File: src/rtl/dqs_preamble_detector_mc.sv
// Multi-lane DQS read-preamble hunter: detect pulse one cycle after the final sampled bit; no backpressure (en_i arms/aborts).
// Optional build macro DQS_DET_STATS_EN adds saturating pulse counters (match/skew/timeout).
module dqs_preamble_detector_mc #(
  parameter int NUM_LANES = 2,
  parameter int MAX_LEN   = 16,
  parameter int TIMEOUT_W = 8,
  parameter int SKEW_MAX  = 2,
  localparam int LW       = $clog2(MAX_LEN + 1)
) (
  input  logic                 clk_i,
  input  logic                 reset_i,
  input  logic                 en_i,
  input  logic [NUM_LANES-1:0] dqs_i,
  input  logic [2:0]           pre_amble_sett_i,
  input  logic [MAX_LEN-1:0]   pattern_i,
  input  logic [LW-1:0]        len_i,
  input  logic [TIMEOUT_W-1:0] timeout_i,
  output logic                 pattern_detected_o,
  output logic [NUM_LANES-1:0] lane_detected_o,
  output logic                 skew_err_o,
  output logic                 timeout_o,
  output logic                 busy_o
`ifdef DQS_DET_STATS_EN
  ,
  output logic [15:0]          match_cnt_o,
  output logic [15:0]          skew_err_cnt_o,
  output logic [15:0]          timeout_cnt_o
`endif
);

  localparam logic [0:0] IDLE = 1'b0;
  localparam logic [0:0] HUNT = 1'b1;

  localparam logic [LW-1:0] LEN_MAX  = LW'(MAX_LEN);
  localparam int            SW       = $clog2(SKEW_MAX + 1) + 1;
  localparam logic [SW-1:0] SKEW_LIM = SW'(SKEW_MAX);

  function automatic logic [MAX_LEN-1:0] len_mask(input logic [LW-1:0] l);
    return (MAX_LEN'(1) << l) - MAX_LEN'(1);
  endfunction

  logic [0:0]           state_q, state_d;
  logic [MAX_LEN-1:0]   pat_q, pat_d;
  logic [LW-1:0]        len_q, len_d;
  logic [LW-1:0]        fill_q, fill_d;
  logic [TIMEOUT_W-1:0] tmo_q, tmo_d;
  logic                 skew_act_q, skew_act_d;
  logic [SW-1:0]        skew_cnt_q, skew_cnt_d;
  logic [NUM_LANES-1:0] lane_q, lane_d;
  logic                 det_q, det_d;
  logic                 serr_q, serr_d;
  logic                 tout_q, tout_d;
  // The newest bit comes straight from dqs_i, so MAX_LEN-1 bits of history suffice.
  logic [MAX_LEN-2:0]   shift_q [NUM_LANES];
  logic                 shift_clr, shift_en;

  logic [LW-1:0]        sel_len;
  logic [MAX_LEN-1:0]   sel_pat;
  logic [MAX_LEN-1:0]   mask;
  logic                 fill_ok;
  logic [NUM_LANES-1:0] hit;
  logic [NUM_LANES-1:0] lane_new;
  logic                 first_edge;
  logic [SW-1:0]        skew_k;
  logic                 skew_expire;

  always_comb begin
    sel_len = LW'(2);
    sel_pat = MAX_LEN'(2'b10);
    case (pre_amble_sett_i)
      3'b001: begin sel_len = LW'(4); sel_pat = MAX_LEN'(4'b0010);     end
      3'b010: begin sel_len = LW'(4); sel_pat = MAX_LEN'(4'b1110);     end
      3'b011: begin sel_len = LW'(6); sel_pat = MAX_LEN'(6'b000010);   end
      3'b100: begin sel_len = LW'(8); sel_pat = MAX_LEN'(8'b00001010); end
      3'b101: begin
        if (len_i < LW'(2))       sel_len = LW'(2);
        else if (len_i > LEN_MAX) sel_len = LEN_MAX;
        else                      sel_len = len_i;
        sel_pat = pattern_i & len_mask(sel_len);
      end
      default: begin sel_len = LW'(2); sel_pat = MAX_LEN'(2'b10); end
    endcase
  end

  // A lane needs at least len_q real samples since arm, so zero-filled history never matches.
  always_comb begin
    mask    = len_mask(len_q);
    fill_ok = (fill_q >= (len_q - LW'(1)));
    hit     = '0;
    for (int n = 0; n < NUM_LANES; n++) begin
      hit[n] = fill_ok && ((({shift_q[n], dqs_i[n]}) & mask) == pat_q);
    end
  end

  assign lane_new    = lane_q | hit;
  assign first_edge  = (lane_q == '0) && (hit != '0);
  assign skew_k      = first_edge ? '0 : skew_cnt_q;
  assign skew_expire = (first_edge || skew_act_q) && (skew_k >= SKEW_LIM);

  always_comb begin
    state_d    = state_q;
    pat_d      = pat_q;
    len_d      = len_q;
    fill_d     = fill_q;
    tmo_d      = tmo_q;
    skew_act_d = skew_act_q;
    skew_cnt_d = skew_cnt_q;
    lane_d     = lane_q;
    det_d      = 1'b0;
    serr_d     = 1'b0;
    tout_d     = 1'b0;
    shift_clr  = 1'b0;
    shift_en   = 1'b0;
    case (state_q)
      IDLE: begin
        if (en_i) begin
          state_d    = HUNT;
          pat_d      = sel_pat;
          len_d      = sel_len;
          fill_d     = '0;
          tmo_d      = timeout_i;
          skew_act_d = 1'b0;
          skew_cnt_d = '0;
          lane_d     = '0;
          shift_clr  = 1'b1;
        end
      end
      default: begin
        if (!en_i) begin
          state_d    = IDLE;
          lane_d     = '0;
          skew_act_d = 1'b0;
        end else begin
          shift_en = 1'b1;
          lane_d   = lane_new;
          fill_d   = (fill_q == LEN_MAX) ? fill_q : fill_q + LW'(1);
          tmo_d    = (tmo_q != '0) ? tmo_q - TIMEOUT_W'(1) : tmo_q;
          // Exit priority: detect, then skew window, then timeout.
          if (&lane_new) begin
            det_d      = 1'b1;
            state_d    = IDLE;
            skew_act_d = 1'b0;
          end else if (skew_expire) begin
            serr_d     = 1'b1;
            state_d    = IDLE;
            skew_act_d = 1'b0;
          end else if (tmo_q == TIMEOUT_W'(1)) begin
            tout_d     = 1'b1;
            state_d    = IDLE;
            skew_act_d = 1'b0;
          end else if (first_edge || skew_act_q) begin
            skew_act_d = 1'b1;
            skew_cnt_d = skew_k + SW'(1);
          end
        end
      end
    endcase
  end

  always_ff @(posedge clk_i or posedge reset_i) begin
    if (reset_i) begin
      state_q    <= IDLE;
      pat_q      <= '0;
      len_q      <= '0;
      fill_q     <= '0;
      tmo_q      <= '0;
      skew_act_q <= 1'b0;
      skew_cnt_q <= '0;
      lane_q     <= '0;
      det_q      <= 1'b0;
      serr_q     <= 1'b0;
      tout_q     <= 1'b0;
    end else begin
      state_q    <= state_d;
      pat_q      <= pat_d;
      len_q      <= len_d;
      fill_q     <= fill_d;
      tmo_q      <= tmo_d;
      skew_act_q <= skew_act_d;
      skew_cnt_q <= skew_cnt_d;
      lane_q     <= lane_d;
      det_q      <= det_d;
      serr_q     <= serr_d;
      tout_q     <= tout_d;
    end
  end

  always_ff @(posedge clk_i or posedge reset_i) begin
    if (reset_i) begin
      for (int n = 0; n < NUM_LANES; n++) shift_q[n] <= '0;
    end else if (shift_clr) begin
      for (int n = 0; n < NUM_LANES; n++) shift_q[n] <= '0;
    end else if (shift_en) begin
      for (int n = 0; n < NUM_LANES; n++) shift_q[n] <= {shift_q[n][MAX_LEN-3:0], dqs_i[n]};
    end
  end

  assign pattern_detected_o = det_q;
  assign lane_detected_o    = lane_q;
  assign skew_err_o         = serr_q;
  assign timeout_o          = tout_q;
  assign busy_o             = (state_q == HUNT);

`ifdef DQS_DET_STATS_EN
  logic [15:0] match_cnt_q, skew_err_cnt_q, timeout_cnt_q;

  always_ff @(posedge clk_i or posedge reset_i) begin
    if (reset_i) begin
      match_cnt_q    <= '0;
      skew_err_cnt_q <= '0;
      timeout_cnt_q  <= '0;
    end else begin
      if (det_d && (match_cnt_q != 16'hFFFF))     match_cnt_q    <= match_cnt_q + 16'd1;
      if (serr_d && (skew_err_cnt_q != 16'hFFFF)) skew_err_cnt_q <= skew_err_cnt_q + 16'd1;
      if (tout_d && (timeout_cnt_q != 16'hFFFF))  timeout_cnt_q  <= timeout_cnt_q + 16'd1;
    end
  end

  assign match_cnt_o    = match_cnt_q;
  assign skew_err_cnt_o = skew_err_cnt_q;
  assign timeout_cnt_o  = timeout_cnt_q;
`endif

endmodule

File: config.mk
export PLATFORM = asap7
export DESIGN_NAME = dqs_preamble_detector_mc
export DESIGN_NICKNAME = d
export VERILOG_FILES = /design/src/rtl/dqs_preamble_detector_mc.sv
export SDC_FILE = /design/constraint.sdc
export NUM_CORES = 1
export LEC_CHECK = 0
export BUFFER_PORTS_ARGS = -buffer_cell BUFx2_ASAP7_75t_R
export CAP_MARGIN = 20
export CORE_AREA = 1 1 11.8 12
export CORNER = BC
export CTS_CLUSTER_SIZE = 30
export DETAILED_ROUTE_END_ITERATION = 8
export DIE_AREA = 0 0 12.8 13
export GPL_TIMING_DRIVEN = 0
export PLACE_DENSITY_LB_ADDON = 0.08
export SETUP_SLACK_MARGIN = 5.0
export SLEW_MARGIN = 25
export SYNTH_ARGS = -nofsm -noshare
export SYNTH_HDL_FRONTEND = slang
export SYNTH_SLANG_ARGS = --single-unit
File: constraint.sdc
# times in ps, capacitances in fF
create_clock -name clk_i -period 470 [get_ports clk_i]
set_clock_uncertainty 15 [all_clocks]
set_input_delay 47 -clock clk_i [delete_from_list [all_inputs] [get_ports clk_i]]
set_output_delay 47 -clock clk_i [all_outputs]
set_load 3 [all_outputs]
-- After elaboration in Yosys (flattened, before gate mapping)
Index checks and enable logic that the tools add are counted.
- equal/unequal tests: 16
- add/sub/neg operators: 6
- magnitude comparators: 4
- bitwise gates (word level): 5
- muxes and demuxes: 53
- reductions and logical operators: 17
- shift-type cells: 2
- operators with widths (kind ; count):
    30-bit two-way mux ; 2
    16-bit bitwise AND ; 3
    16-bit case mux with 3 select lines ; 1
    5-bit two-way mux ; 7
    16-bit == test ; 2
    8-bit two-way mux ; 4
    1-bit by 5-bit << shifter with 16-bit output (first input constant) ; 2
    16-bit by 2-bit subtractor with 16-bit output (second input constant) ; 2
    1-bit two-way mux ; 27
    3-bit two-way mux ; 8
    5-bit case mux with 4 select lines ; 1
    2-bit AND reduction ; 5
    8-bit by 1-bit == test with 1-bit output (second input constant) ; 1
    2-bit inequality test (second input constant) ; 4
    8-bit nonzero test ; 1
    8-bit by 1-bit subtractor with 8-bit output (second input constant) ; 1
    3-bit by 2-bit == test with 1-bit output (second input constant) ; 2
    3-bit == test (second input constant) ; 2
    2-bit two-way mux ; 3
    6-bit by 2-bit inequality test with 1-bit output (second input constant) ; 1
    2-bit nonzero test ; 3
    5-bit by 1-bit adder with 5-bit output (second input constant) ; 1
    5-bit == test (second input constant) ; 1
    5-bit >= comparator ; 1
    other kinds (14) ; 18
- bits in registers: 74
- input bits: 37
- output and inout bits: 6
- logic and storage cells: 116

-- Depth between registers and ports, before layout
Gate-level depths: netlist of run 1.
- depth after elaboration: 15
- gate-level depth with buffers: 11
- gate-level depth less buffers: 9

-- Least setup slack after synthesis of run 1
OpenSTA, ideal clock, no wires.
- path type: flip-flop to flip-flop
- start: register len_q[0]
- end: register skew_cnt_q[1]
- library setup time: 14.5 ps
- path buffers: 1
- data required time: 440.5 ps
- period minus slack after synthesis: 327.2 ps
- data arrival time: 297.7 ps
- stages on the path, launching flop included: 11
- setup slack: 142.8 ps
- path through: DFFASRHQNx1 > BUFx6f > OR4x1 > OA211x2 > OR4x1 > OR5x1 > OR4x1 > AO211x2 > AOI221x1 > AND5x1 > OR3x2
- cells in the longest elaborated chain, start to end: 15
- elaborated cells on any way between the ends: 29
- those cells by class: add/sub (3); order compare (2); eq/ne (5); shift (1); mux (7); bitwise (3); reduce/logical (8)
- ends and longest elaborated chain (item ; RTL line ; source):
    start, declared ; 44 ; logic [LW-1:0] len_q, len_d;
    start signal, assigned ; 176 ; len_q <= len_d;
    1-bit by 5-bit << shifter with 16-bit output ; 39 ; return (MAX_LEN'(1) << l) - MAX_LEN'(1);
    16-bit by 2-bit subtractor with 16-bit output ; 39 ;
    16-bit bitwise AND ; 91 ; hit[n] = fill_ok && ((({shift_q[n], dqs_i[n]}) & mask) == pat_q);
    16-bit == test ; 91 ;
    1-bit logical AND ; 91 ;
    2-bit nonzero test ; 96 ; assign first_edge = (lane_q == '0) && (hit != '0);
    1-bit logical AND ; 96 ;
    3-bit two-way mux ; 97 ; assign skew_k = first_edge ? '0 : skew_cnt_q;
    3-bit by 1-bit adder with 3-bit output ; 153 ; skew_cnt_d = skew_k + SW'(1);
    3-bit two-way mux ; 151 ; end else if (first_edge || skew_act_q) begin
    3-bit two-way mux ; 147 ; end else if (tmo_q == TIMEOUT_W'(1)) begin
    3-bit two-way mux ; 143 ; end else if (skew_expire) begin
    3-bit two-way mux ; 139 ; if (&lane_new) begin
    3-bit two-way mux ; 129 ; if (!en_i) begin
    3-bit two-way mux ; 114 ; case (state_q)
    end signal, assigned ; 180 ; skew_cnt_q <= skew_cnt_d;
    end, declared ; 48 ; logic [SW-1:0] skew_cnt_q, skew_cnt_d;
Parallel ways exist; a longest one is shown, timed or not. The select of a mux whose other input is x is not followed.
A chain may end at the register's enable or synchronous reset.

-- Final worst setup path of run 1
Ends and elaborated chain as after synthesis.

==> run_results.csv, run 1 <==
group,metric,value,unit
status,status,"finished, final reports clean",
timing,drv_slew,0,
critical_path,start_kind,"flop",
clock_network,cts_max_level,3,
timing,layout_min_cycle_time,352.7,ps
route,wl_m2,506,µm
global_route,grt.total_usage,0.1073,
timing,slew-limit-headroom,0.7982,
timing,timing.final.crit_share,0.7504,
final_layout,fin_cells,700,
global_route,grt_start_max_net_pins,32,
final_layout,diodes,0,
pwr,power,611.5,µW
route,drtPass1Iterations,4,
placement,gp_congestion,0.5870,
min_path,hold_depth,4,
clock_network,cts.path.max_buffers,2,
floorplan,core,116.1,µm²
min_path,holdPathEnd,"tmo_q[3]",
clock_network,tritoncts,"done",
synthesis,ys_seq_area_frac,0.4161,
route,wl_m3,748,µm
pwr,seq_power_share,0.337,
critical_path,r2r_end,"skew_cnt_q[1]",
synthesis,ys_ff_latch,74,
route,wl_per_cell,2.017,µm
clock_network,clk_latency,48,ps
pwr,power.density,7650,nW/µm²
pwr,p_sw,223.7,µW
timing,tightest_slew,64.57,ps
critical_path,r2r_cells,10,
critical_path,timing.rr.start,"len_q[0]",
final_layout,final_layout_size_suffix_gt1_frac,0.3065,
route,totalWireLength,1412,µm
pwr,internal_power,387.8,µW
pwr,combPwrFrac,0.353,
clock_network,path_clk_slew,18,ps
pwr,switching_share,0.3657,
final_layout,area_growth_syn_to_layout,18.58,%
synthesis,ys_warn_count,1,
timing,fin_hold_ws,6.508,ps
pwr,p_leak,39.27,nW
route,wl_m4,131,µm
final_layout,fillers,646,
global_route,grt_pass1_wl,2286,µm
critical_path,critical_path_class,"flop to flop",
synthesis,synthCells,470,
clock_network,cts-resized-gates,0,
timing,fin_tns_setup,0,ps
floorplan,die_h,13,µm
floorplan,num_io_pins,43,
final_layout,nets,652,
placement,port_buffers,38,
synthesis,syn-mean-instance-area,0.1434,µm²
min_path,min_path_type,"primary input to flop",
placement,place.detailed.hpwl,1107,µm
route,vias,5124,
floorplan,die_area,166.4,µm²
critical_path,required,489,ps
global_route,grt_overflow_total,0,
critical_path,crit_fanout,10,
route,drt_iter0_drc,110,
timing,grt_setup_unrepaired,"no",
clock_network,cts_sinks,74,
placement,place_inst,663,
synthesis,ys_types,38,
clock_network,cts_inserted_buffers,9,
timing,hold_viol_final,0,
floorplan,rows,40,
floorplan,start_util,0.5809,
final_layout,regArea,28.05,µm²
final_layout,multi_input_area,34.89,µm²
final_layout,fin_util,0.6888,
route,vias_per_cell,7.320,
clock_network,cts_setup_buffers,0,
critical_path,worstSetupEndpointType,"flop",
pwr,ir_drop,5477,µV
floorplan,die_w,12.80,µm
synthesis,syn_area,67.42,µm²
pwr,power.share.clock,0.310,
critical_path,crit_arrival,372,ps
route,drc,0,
global_route,grt_pass1_vias,4669,
run,max-cap-violations,0,
critical_path,r2r_slack,117,ps
min_path,hold_start,"timeout_i[3]",
route,ant_nets,0,
synthesis,ys.flop_type,"DFFASRHQNx1",
timing,fmax,2835,MHz
timing,setup_viol,0,
synthesis,synth_async_sr_flop_share,1.000,
clock_network,cts_hold_buf,20,
clock_network,clockRootBuffer,"BUFx4",
## per-layer routing
metal  GRT usage  vias up  part of all wire
M1             -     1908                 -
M2        0.2405     2884              0.36
M3        0.2304      302              0.53
M4       0.02776       30             0.093
M5       0.02360        0             0.018
M6             0        0                 0
M7             0        -                 0
## worst max path at each step
stage,slack [ps],endpoint,depth (start not counted),from
floorplan,143,skew_cnt_q[1],10,len_q[0]
global placement,126,skew_cnt_q[1],10,len_q[0]
detailed placement,124,skew_cnt_q[1],10,len_q[0]
CTS,120,skew_cnt_q[1],10,len_q[0]
global route,109,skew_cnt_q[1],10,len_q[0]
finish,117,skew_cnt_q[1],10,len_q[0]
## flip-flops by register name, indices dropped and copies added (netlist names)
| signal | cells |
|---|---|
| shift_q | 30 |
| pat_q | 16 |
| tmo_q | 8 |
| fill_q | 5 |
| len_q | 5 |
| skew_cnt_q | 3 |
| lane_detected_o | 2 |
| busy_o | 1 |
| pattern_detected_o | 1 |
| skew_act_q | 1 |
| skew_err_o | 1 |
| timeout_o | 1 |
## cell usage after synthesis (2+ instances only)
master        n  area share
AND5x1        2      0.0035
OR4x1        10       0.015
NOR2x1       10       0.013
OAI22x1       8       0.017
AO32x1       12       0.021
AO221x1       4      0.0087
AO21x1       40       0.052
OR5x1         4      0.0069
AOI21x1      13       0.022
OR3x1        44       0.057
OA21x2       19       0.029
AO22x1        8       0.016
BUFx6f        2      0.0043
OA222x2       2      0.0052
INVx1        48       0.031
XNOR2x2      20       0.048
BUFx2        24       0.026
NOR3x1        4      0.0095
OAI21x1      36       0.062
NAND2x1       9       0.012
AND3x1       19       0.025
OR2x2         7      0.0091
AND2x2       16       0.021
DFFASRHQNx1  74        0.42
AO211x2       3       0.010
AOI211x1      2      0.0052
OA211x2       8       0.014
XOR2x2        4      0.0095
BUFx3         2      0.0026
AND4x1        8       0.012
## placed cells by master (no fill, tap or decap), types with 2 or more instances in the layout
master / Yosys / layout
BUFx2: 24 / 84
DFFASRHQNx1: 74 / 74
TIEHIx1: 1 / 74
INVx1: 48 / 47
OR3x1: 44 / 44
AO21x1: 40 / 40
OAI21x1: 36 / 36
XNOR2x2: 20 / 20
AND3x1: 19 / 19
OA21x2: 19 / 19
AND2x2: 16 / 16
AOI21x1: 13 / 13
AO32x1: 12 / 12
NOR2x1: 10 / 10
OR4x1: 10 / 10
NAND2x1: 9 / 9
BUFx4: 0 / 9
OAI22x1: 8 / 8
OA211x2: 8 / 8
AO22x1: 8 / 8
AND4x1: 8 / 8
OR2x2: 7 / 7
NOR3x1: 4 / 4
AO221x1: 4 / 4
OR5x1: 4 / 4
XOR2x2: 4 / 4
AO211x2: 3 / 3
BUFx12: 0 / 3
BUFx6f: 2 / 2
BUFx3: 2 / 2
AOI211x1: 2 / 2
OA222x2: 2 / 2
AND5x1: 2 / 2
BUFx16f: 0 / 2
## critical path, cell delays in order, from the launching register on
cell,delay [ps]
DFFASRHQNx1,53
BUFx6f,22
OR4x1,24
OA211x2,26
OR4x1,28
OR5x1,37
OR4x1,31
AO211x2,24
AOI221x1,29
AND5x1,34
OR3x2,13
## cell families after synthesis
kind of cell | after synthesis | share of synthesized area
compound gates | 160 | 0.2755
simple gates | 134 | 0.1849
buf+inv | 77 | 0.06574
flops | 74 | 0.4161
xor+xnor | 24 | 0.05709
other cells | 1 | 0.0006488
## power groups by stage
stage               clock network [mW]  logic (mW)  registers (mW)
floorplan                            0       0.182           0.206
global placement                     0       0.206           0.210
detailed placement                   0       0.211           0.210
CTS                              0.190       0.215           0.206
global route                     0.198       0.225           0.207
finish                           0.190       0.216           0.206
## through the flow
stage / area, µm² / setup WS [ps]
2_1_floorplan: 70.61 / 142.8
3_3_place_gp: 75.71 / 126.1
3_5_place_dp: 76.37 / 123.5
4_1_cts: 79.87 / 120.0
5_1_grt: 79.94 / 108.6
6_report: 79.94 / 117.3
## layout make-up
type,instances,area share
plain buffers,29,0.02918
clock buffers,14,0.02334
clock inverters,2,0.002189
inverters,48,0.02645
multi-input cells,318,0.4364
flip-flops and latches,74,0.3509
well taps,80,0.02918
tie cells,74,0.04049
repair buffers,61,0.06183
(Power assumes the default switching activity.)
==> run 2, diff against run 1 <==
--- a/config.mk
+++ b/config.mk
@@ -5,13 +5,14 @@
 export SDC_FILE = /design/constraint.sdc
 export NUM_CORES = 1
 export LEC_CHECK = 0
+export ABC_AREA = 1
 export BUFFER_PORTS_ARGS = -buffer_cell BUFx2_ASAP7_75t_R
 export CAP_MARGIN = 20
-export CORE_AREA = 1 1 11.8 12
+export CORE_AREA = 1 1 12.6 12.8
 export CORNER = BC
 export CTS_CLUSTER_SIZE = 30
 export DETAILED_ROUTE_END_ITERATION = 8
-export DIE_AREA = 0 0 12.8 13
+export DIE_AREA = 0 0 13.6 13.8
 export GPL_TIMING_DRIVEN = 0
 export PLACE_DENSITY_LB_ADDON = 0.08
 export SETUP_SLACK_MARGIN = 5.0
==> constraint.sdc (replaced) <==
# times in ps, capacitances in fF
create_clock -name clk_i -period 340 [get_ports clk_i]
set_clock_uncertainty 15 [all_clocks]
set_input_delay 34 -clock clk_i [delete_from_list [all_inputs] [get_ports clk_i]]
set_output_delay 34 -clock clk_i [all_outputs]
set_load 3 [all_outputs]
==> run 2 against run 1 <==
Compared with the run above:
- synthesized cell count increased by 26%
- critical path type unchanged
- global-route usage increased by 0.43 points
- critical endpoint is now skew_cnt_q[0]
- critical path depth increased by 3
- cell area increased by 16%
- sequential power increased by 45%
- combinational power increased by 81%
==> run_results.csv, run 2 <==
group,metric,value,unit
status,status,"finished, final reports clean",
final_layout,most-common-layout-cells,"INVx1 (103), BUFx2 (99), NOR2x1 (81)",
clock_network,clockRootBuffer,"BUFx4",
final_layout,stdcell_area,92.61,µm²
timing,fin_ws,23.16,ps
placement,pre_cts_slack,26.06,ps
timing,fmax,3156,MHz
critical_path,crit_arrival,338,ps
placement,port_buffers,42,
route,vias_per_cell,6.683,
synthesis,yosys.area_share.xor_xnor,0.07589,
timing,drv_slew,0,
synthesis,synthCells,594,
critical_path,cpMaxStageDelayCell,"DFFASRHQNx1",
final_layout,largestRegisters,"shift_q: 30 flops, pat_q: 16 flops, tmo_q: 8 flops",
synthesis,ys_types,34,
floorplan,core,134.2,µm²
timing,tightest_slew,58.54,ps
pwr,switching_share,0.4176,
global_route,grt_start_max_net_pins,35,
final_layout,top_register,"shift_q",
pwr,seq_power_share,0.320,
synthesis,synth_async_sr_flop_share,1.000,
floorplan,die_h,13.80,µm
synthesis,synth-simple-area-share,0.2420,
floorplan,die_w,13.60,µm
synthesis,synth_commonest_cells,"INVx1 (104), NOR2x1 (81), DFFASRHQNx1 (74)",
clock_network,clk_latency,49,ps
run,max-cap-violations,0,
pwr,p_sw,389.5,µW
placement,place.detailed.hpwl,1336,µm
route,wl_per_cell,1.923,µm
synthesis,synth_area_leader_cell,"DFFASRHQNx1",
final_layout,mostFrequentLayoutCell,"INVx1",
critical_path,critical_path_class,"flop to flop",
clock_network,cts_hold_buf,43,
timing,slew-limit-headroom,0.8171,
synthesis,syn-mean-instance-area,0.1316,µm²
timing,fin_hold_ws,1.703,ps
synthesis,ys.flop_type,"DFFASRHQNx1",
route,ant_nets,0,
clock_network,tritoncts,"done",
global_route,grt_pass1_vias,5446,
critical_path,r2r_cells,13,
final_layout,largest_reg_flops,30,
pwr,internal_power,543.2,µW
pwr,combPwrFrac,0.420,
timing,fin_tns_setup,0,ps
global_route,grt_overflow_total,0,
floorplan,die_area,187.7,µm²
floorplan,rows,43,
placement,place_inst,797,
critical_path,required,361,ps
synthesis,synthAdderAreaFrac,0,
synthesis,synth_comb_area_leader,"simple AND/OR/NAND/NOR gates",
critical_path,cp.depth,13,
clock_network,cts_max_level,3,
route,drtPass1Iterations,4,
timing,setup_viol,0,
critical_path,cp_cell_sequence,"INVx1 -> NOR2x1 -> NAND2x1 -> NAND2x1 -> AOI22x1 -> NAND2x1 -> AOI21x1 -> INVx2 -> AOI21x1 -> AOI22x1 -> OAI21x1 -> NAND2x1 -> NAND2x1",
clock_network,cts-resized-gates,0,
critical_path,crit_top_cell,"NAND2x1",
synthesis,synth_compound_area_frac,0.2372,
route,drt_iter0_drc,62,
pwr,p_leak,47.33,nW
synthesis,synth_top_cell_area_share,0.3588,
timing,grt_setup_unrepaired,"no",
critical_path,crit_family,"compound AO/OA/AOI/OAI gates",
pwr,power.share.clock,0.260,
clock_network,cts_inserted_buffers,9,
timing,hold_viol_final,0,
clock_network,cts_setup_buffers,0,
final_layout,nets,802,
min_path,min_path_type,"primary input to asynchronous set/reset pin",
global_route,grt.total_usage,0.1117,
critical_path,cpPeakStageDelay,56,ps
synthesis,ys_warn_count,1,
route,vias,5721,
critical_path,crit_fanout,4,
critical_path,start_kind,"flop",
timing,timing.final.crit_share,0.9319,
route,totalWireLength,1646,µm
placement,post_dp_cell_area,87.61,µm²
floorplan,start_util,0.5828,
final_layout,area_growth_syn_to_layout,18.44,%
final_layout,diodes,0,
final_layout,fin_util,0.6903,
floorplan,num_io_pins,43,
critical_path,path_buf_inv,2,
synthesis,synth_most_common_cell,"INVx1",
final_layout,final_layout_size_suffix_gt1_frac,0.2481,
synthesis,synth_area_leaders,"DFFASRHQNx1 (36%), NOR2x1 (9.1%), XOR2x2 (7.6%), NAND2x1 (6.8%), AO22x1 (5.9%)",
timing,layout_min_cycle_time,316.8,ps
placement,gp_congestion,0.5725,
final_layout,fillers,776,
critical_path,worstSetupEndpointType,"flop",
pwr,power,932.8,µW
synthesis,ys_seq_area_frac,0.3588,
global_route,grt_pass1_wl,2645,µm
pwr,ir_drop,3247,µV
clock_network,path_clk_slew,20,ps
route,drc,0,
clock_network,cts_sinks,74,
clock_network,cts.path.max_buffers,2,
final_layout,fin_cells,856,
synthesis,syn_area,78.19,µm²
pwr,power.density,10070,nW/µm²
synthesis,ys_ff_latch,74,
## run 2: area by class of cell
cell class / count / area (µm²) / area share
inverter: 106 / 4.680 / 0.05054
sequential: 74 / 28.05 / 0.3029
multi-input combinational: 394 / 43.40 / 0.4687
timing repair buffer: 87 / 6.838 / 0.07383
clock buffer: 13 / 1.633 / 0.01763
tie: 74 / 3.237 / 0.03495
clock inverter: 3 / 0.2333 / 0.002519
buffer: 19 / 2.027 / 0.02188
tap: 86 / 2.508 / 0.02708
## run 2: tightest hold or removal path, cell delays in order
cell and delay [ps]:
BUFx2 10, BUFx2 12, BUFx2 13, INVx2 20
## run 2: path summary, 6_finish.rpt
path	end	start	slack, ps
worst max-delay path	skew_cnt_q[0]	len_q[2]	23
worst min-delay path	skew_cnt_q[0]	reset_i	2
min in group clk_i	pat_q[1]	pattern_i[1]	3
worst min register to register	shift_q[29]	shift_q[28]	22
max in group asynchronous	pat_q[13]	reset_i	251
worst max register to register	skew_cnt_q[0]	len_q[2]	23
## run 2: cell families (layout without fill, tap and decap cells)
family	after synthesis	after routing
AO/OA/AOI/OAI	157	157
XOR/XNOR	37	37
buffers and inverters	125	228
flip-flops	74	74
other	1	74
AND/OR/NAND/NOR	200	200
## run 2: metal layers
layer	global-route usage	routed length (µm)	up-vias
M1	-	-	2222
M2	0.2733	645	3171
M3	0.2232	824	298
M4	0.02653	139	30
M5	0.02414	36	0
M6	0	0	0
M7	0	0	-
## run 2: power groups by stage
stage / combinational, mW / sequential [mW] / clock, mW
after floorplan: 0.329 / 0.300 / 0
after global placement: 0.369 / 0.304 / 0
after detailed placement: 0.378 / 0.305 / 0
after CTS: 0.390 / 0.298 / 0.244
after global routing: 0.408 / 0.301 / 0.253
final: 0.392 / 0.298 / 0.243
==> run 3, diff against run 2 <==
--- a/config.mk
+++ b/config.mk
@@ -8,11 +8,11 @@
 export ABC_AREA = 1
 export BUFFER_PORTS_ARGS = -buffer_cell BUFx2_ASAP7_75t_R
 export CAP_MARGIN = 20
-export CORE_AREA = 1 1 12.6 12.8
+export CORE_AREA = 1 1 12.5 12.7
 export CORNER = BC
 export CTS_CLUSTER_SIZE = 30
 export DETAILED_ROUTE_END_ITERATION = 8
-export DIE_AREA = 0 0 13.6 13.8
+export DIE_AREA = 0 0 13.5 13.7
 export GPL_TIMING_DRIVEN = 0
 export PLACE_DENSITY_LB_ADDON = 0.08
 export SETUP_SLACK_MARGIN = 5.0
==> run 3 against run 2 <==
Compared with the run above:
- core utilization grew 0.30 points
- routed wire length shrank 1.3%
- count of clock-buffer cells in the layout down 1
- clock power is 16% lower
- largest cell class unchanged
==> run_results.csv, run 3 (synthesized netlist as in run 2, its figures left out) <==
group,metric,value,unit
critical_path,critical_path_class,"flop to flop",
pwr,ir_drop,3171,µV
min_path,min_path_type,"primary input to flop",
critical_path,cp_cell_sequence,"NAND2x2 -> BUFx12f -> OAI21x1 -> XOR2x2 -> NAND2x1 -> NOR2x1 -> NAND2x1 -> NOR2x1 -> NAND2x2 -> AOI21x1 -> AOI22x1 -> OAI21x1 -> NAND2x1 -> NAND2x1",
clock_network,clk_latency,48,ps
clock_network,clockRootBuffer,"BUFx4",
timing,tightest_slew,71.20,ps
timing,layout_min_cycle_time,320.2,ps
floorplan,core,132.9,µm²
pwr,power.density,9689,nW/µm²
critical_path,crit_top_cell,"NAND2x1",
final_layout,mostFrequentLayoutCell,"INVx1",
final_layout,fin_util,0.6933,
final_layout,most-common-layout-cells,"INVx1 (103), BUFx2 (99), NOR2x1 (81)",
floorplan,start_util,0.5883,
clock_network,path_clk_slew,15,ps
route,totalWireLength,1625,µm
clock_network,cts_sinks,74,
timing,setup_viol,0,
critical_path,worstSetupEndpointType,"flop",
pwr,p_leak,46.93,nW
timing,timing.final.crit_share,0.9416,
status,status,"finished, final reports clean",
final_layout,largestRegisters,"shift_q: 30 flops, pat_q: 16 flops, tmo_q: 8 flops",
critical_path,cpPeakStageDelay,60,ps
route,vias_per_cell,6.838,
global_route,grt_pass1_wl,2610,µm
global_route,grt_pass1_vias,5479,
route,wl_per_cell,1.907,µm
timing,fin_tns_setup,0,ps
clock_network,cts_setup_buffers,0,
final_layout,largest_reg_flops,30,
critical_path,crit_arrival,339,ps
run,max-cap-violations,0,
final_layout,top_register,"shift_q",
route,vias,5826,
timing,fmax,3124,MHz
clock_network,tritoncts,"done",
timing,drv_slew,0,
critical_path,required,359,ps
floorplan,die_h,13.70,µm
placement,place.detailed.hpwl,1323,µm
route,drt_iter0_drc,101,
critical_path,cpMaxStageDelayCell,"DFFASRHQNx1",
placement,gp_congestion,0.6104,
clock_network,cts-resized-gates,0,
global_route,grt_start_max_net_pins,32,
floorplan,die_w,13.50,µm
final_layout,final_layout_size_suffix_gt1_frac,0.2441,
timing,grt_setup_unrepaired,"no",
floorplan,num_io_pins,43,
critical_path,path_buf_inv,1,
timing,slew-limit-headroom,0.7775,
clock_network,cts_inserted_buffers,9,
clock_network,cts.path.max_buffers,2,
floorplan,rows,43,
critical_path,crit_family,"simple AND/OR/NAND/NOR gates",
final_layout,nets,802,
critical_path,crit_fanout,10,
final_layout,area_growth_syn_to_layout,17.84,%
final_layout,diodes,0,
route,ant_nets,0,
route,drtPass1Iterations,4,
critical_path,start_kind,"flop",
clock_network,cts_hold_buf,43,
floorplan,die_area,185.0,µm²
placement,port_buffers,42,
global_route,grt.total_usage,0.1113,
clock_network,cts_max_level,3,
route,drc,0,
timing,hold_viol_final,0,
global_route,grt_overflow_total,0,
-- run 3: cell count changes in the layout (fill, tap and decap cells not counted) --
cell	previous run	this run
BUFx12	2	1
INVx3	2	0
INVx4	1	0
-- run 3: power by group --
| group | internal [mW] | switching (mW) |
|---|---|---|
| combinational | 0.160 | 0.230 |
| clock | 0.0997 | 0.104 |
| sequential | 0.260 | 0.0393 |
-- run 3: path summary, 6_finish.rpt --
check | startpoint | end | slack (ps) | cells after the start
setup / recovery | len_q[4] | skew_cnt_q[0] | 20 | 14
hold / removal | len_i[1] | pat_q[14] | 5 | 3
setup reg to reg | len_q[4] | skew_cnt_q[0] | 20 | 14
hold reg to reg | shift_q[28] | shift_q[29] | 25 | 1
max in group asynchronous | reset_i | pat_q[11] | 244 | 5
min in group asynchronous | reset_i | skew_err_o | 7 | 4
-- run 3: tightest hold or removal path, stage by stage --
cell and delay [ps]:
BUFx2 14, AO31x2 15, AO32x1 16
-- run 3: cell type report --
class | count | area, µm²
Timing Repair Buffer | 87 | 6.838
Tap cell | 86 | 2.508
Buffer | 19 | 2.027
Tie cell | 74 | 3.237
Fill cell | 740 | 40.77
Sequential cell | 74 | 28.05
Inverter | 106 | 4.680
Clock buffer | 12 | 1.400
Multi-Input combinational cell | 394 | 43.40
-- run 3: metrics by stage --
step / setup slack (ps) / area [µm²] / std cells / total power [mW] / hold slack, ps
6_report: 19.85 / 92.15 / 852 / 0.8928 / 5.303
5_1_grt: 9.951 / 92.15 / 852 / 0.9228 / 3.633
4_1_cts: 24.50 / 92.15 / 852 / 0.8926 / 3.693
3_5_place_dp: 26.46 / 87.61 / 797 / 0.6813 / 25.20
3_3_place_gp: 29.11 / 86.96 / 795 / 0.6739 / 25.15
2_1_floorplan: 47.04 / 81.39 / 667 / 0.6293 / 14.11
-- run 3: layer usage --
layer,routed length (µm),global-route usage
M7,0,0
M2,618,0.2624
M6,0,0
M4,150,0.02548
M3,804,0.2200
M5,52,0.03838
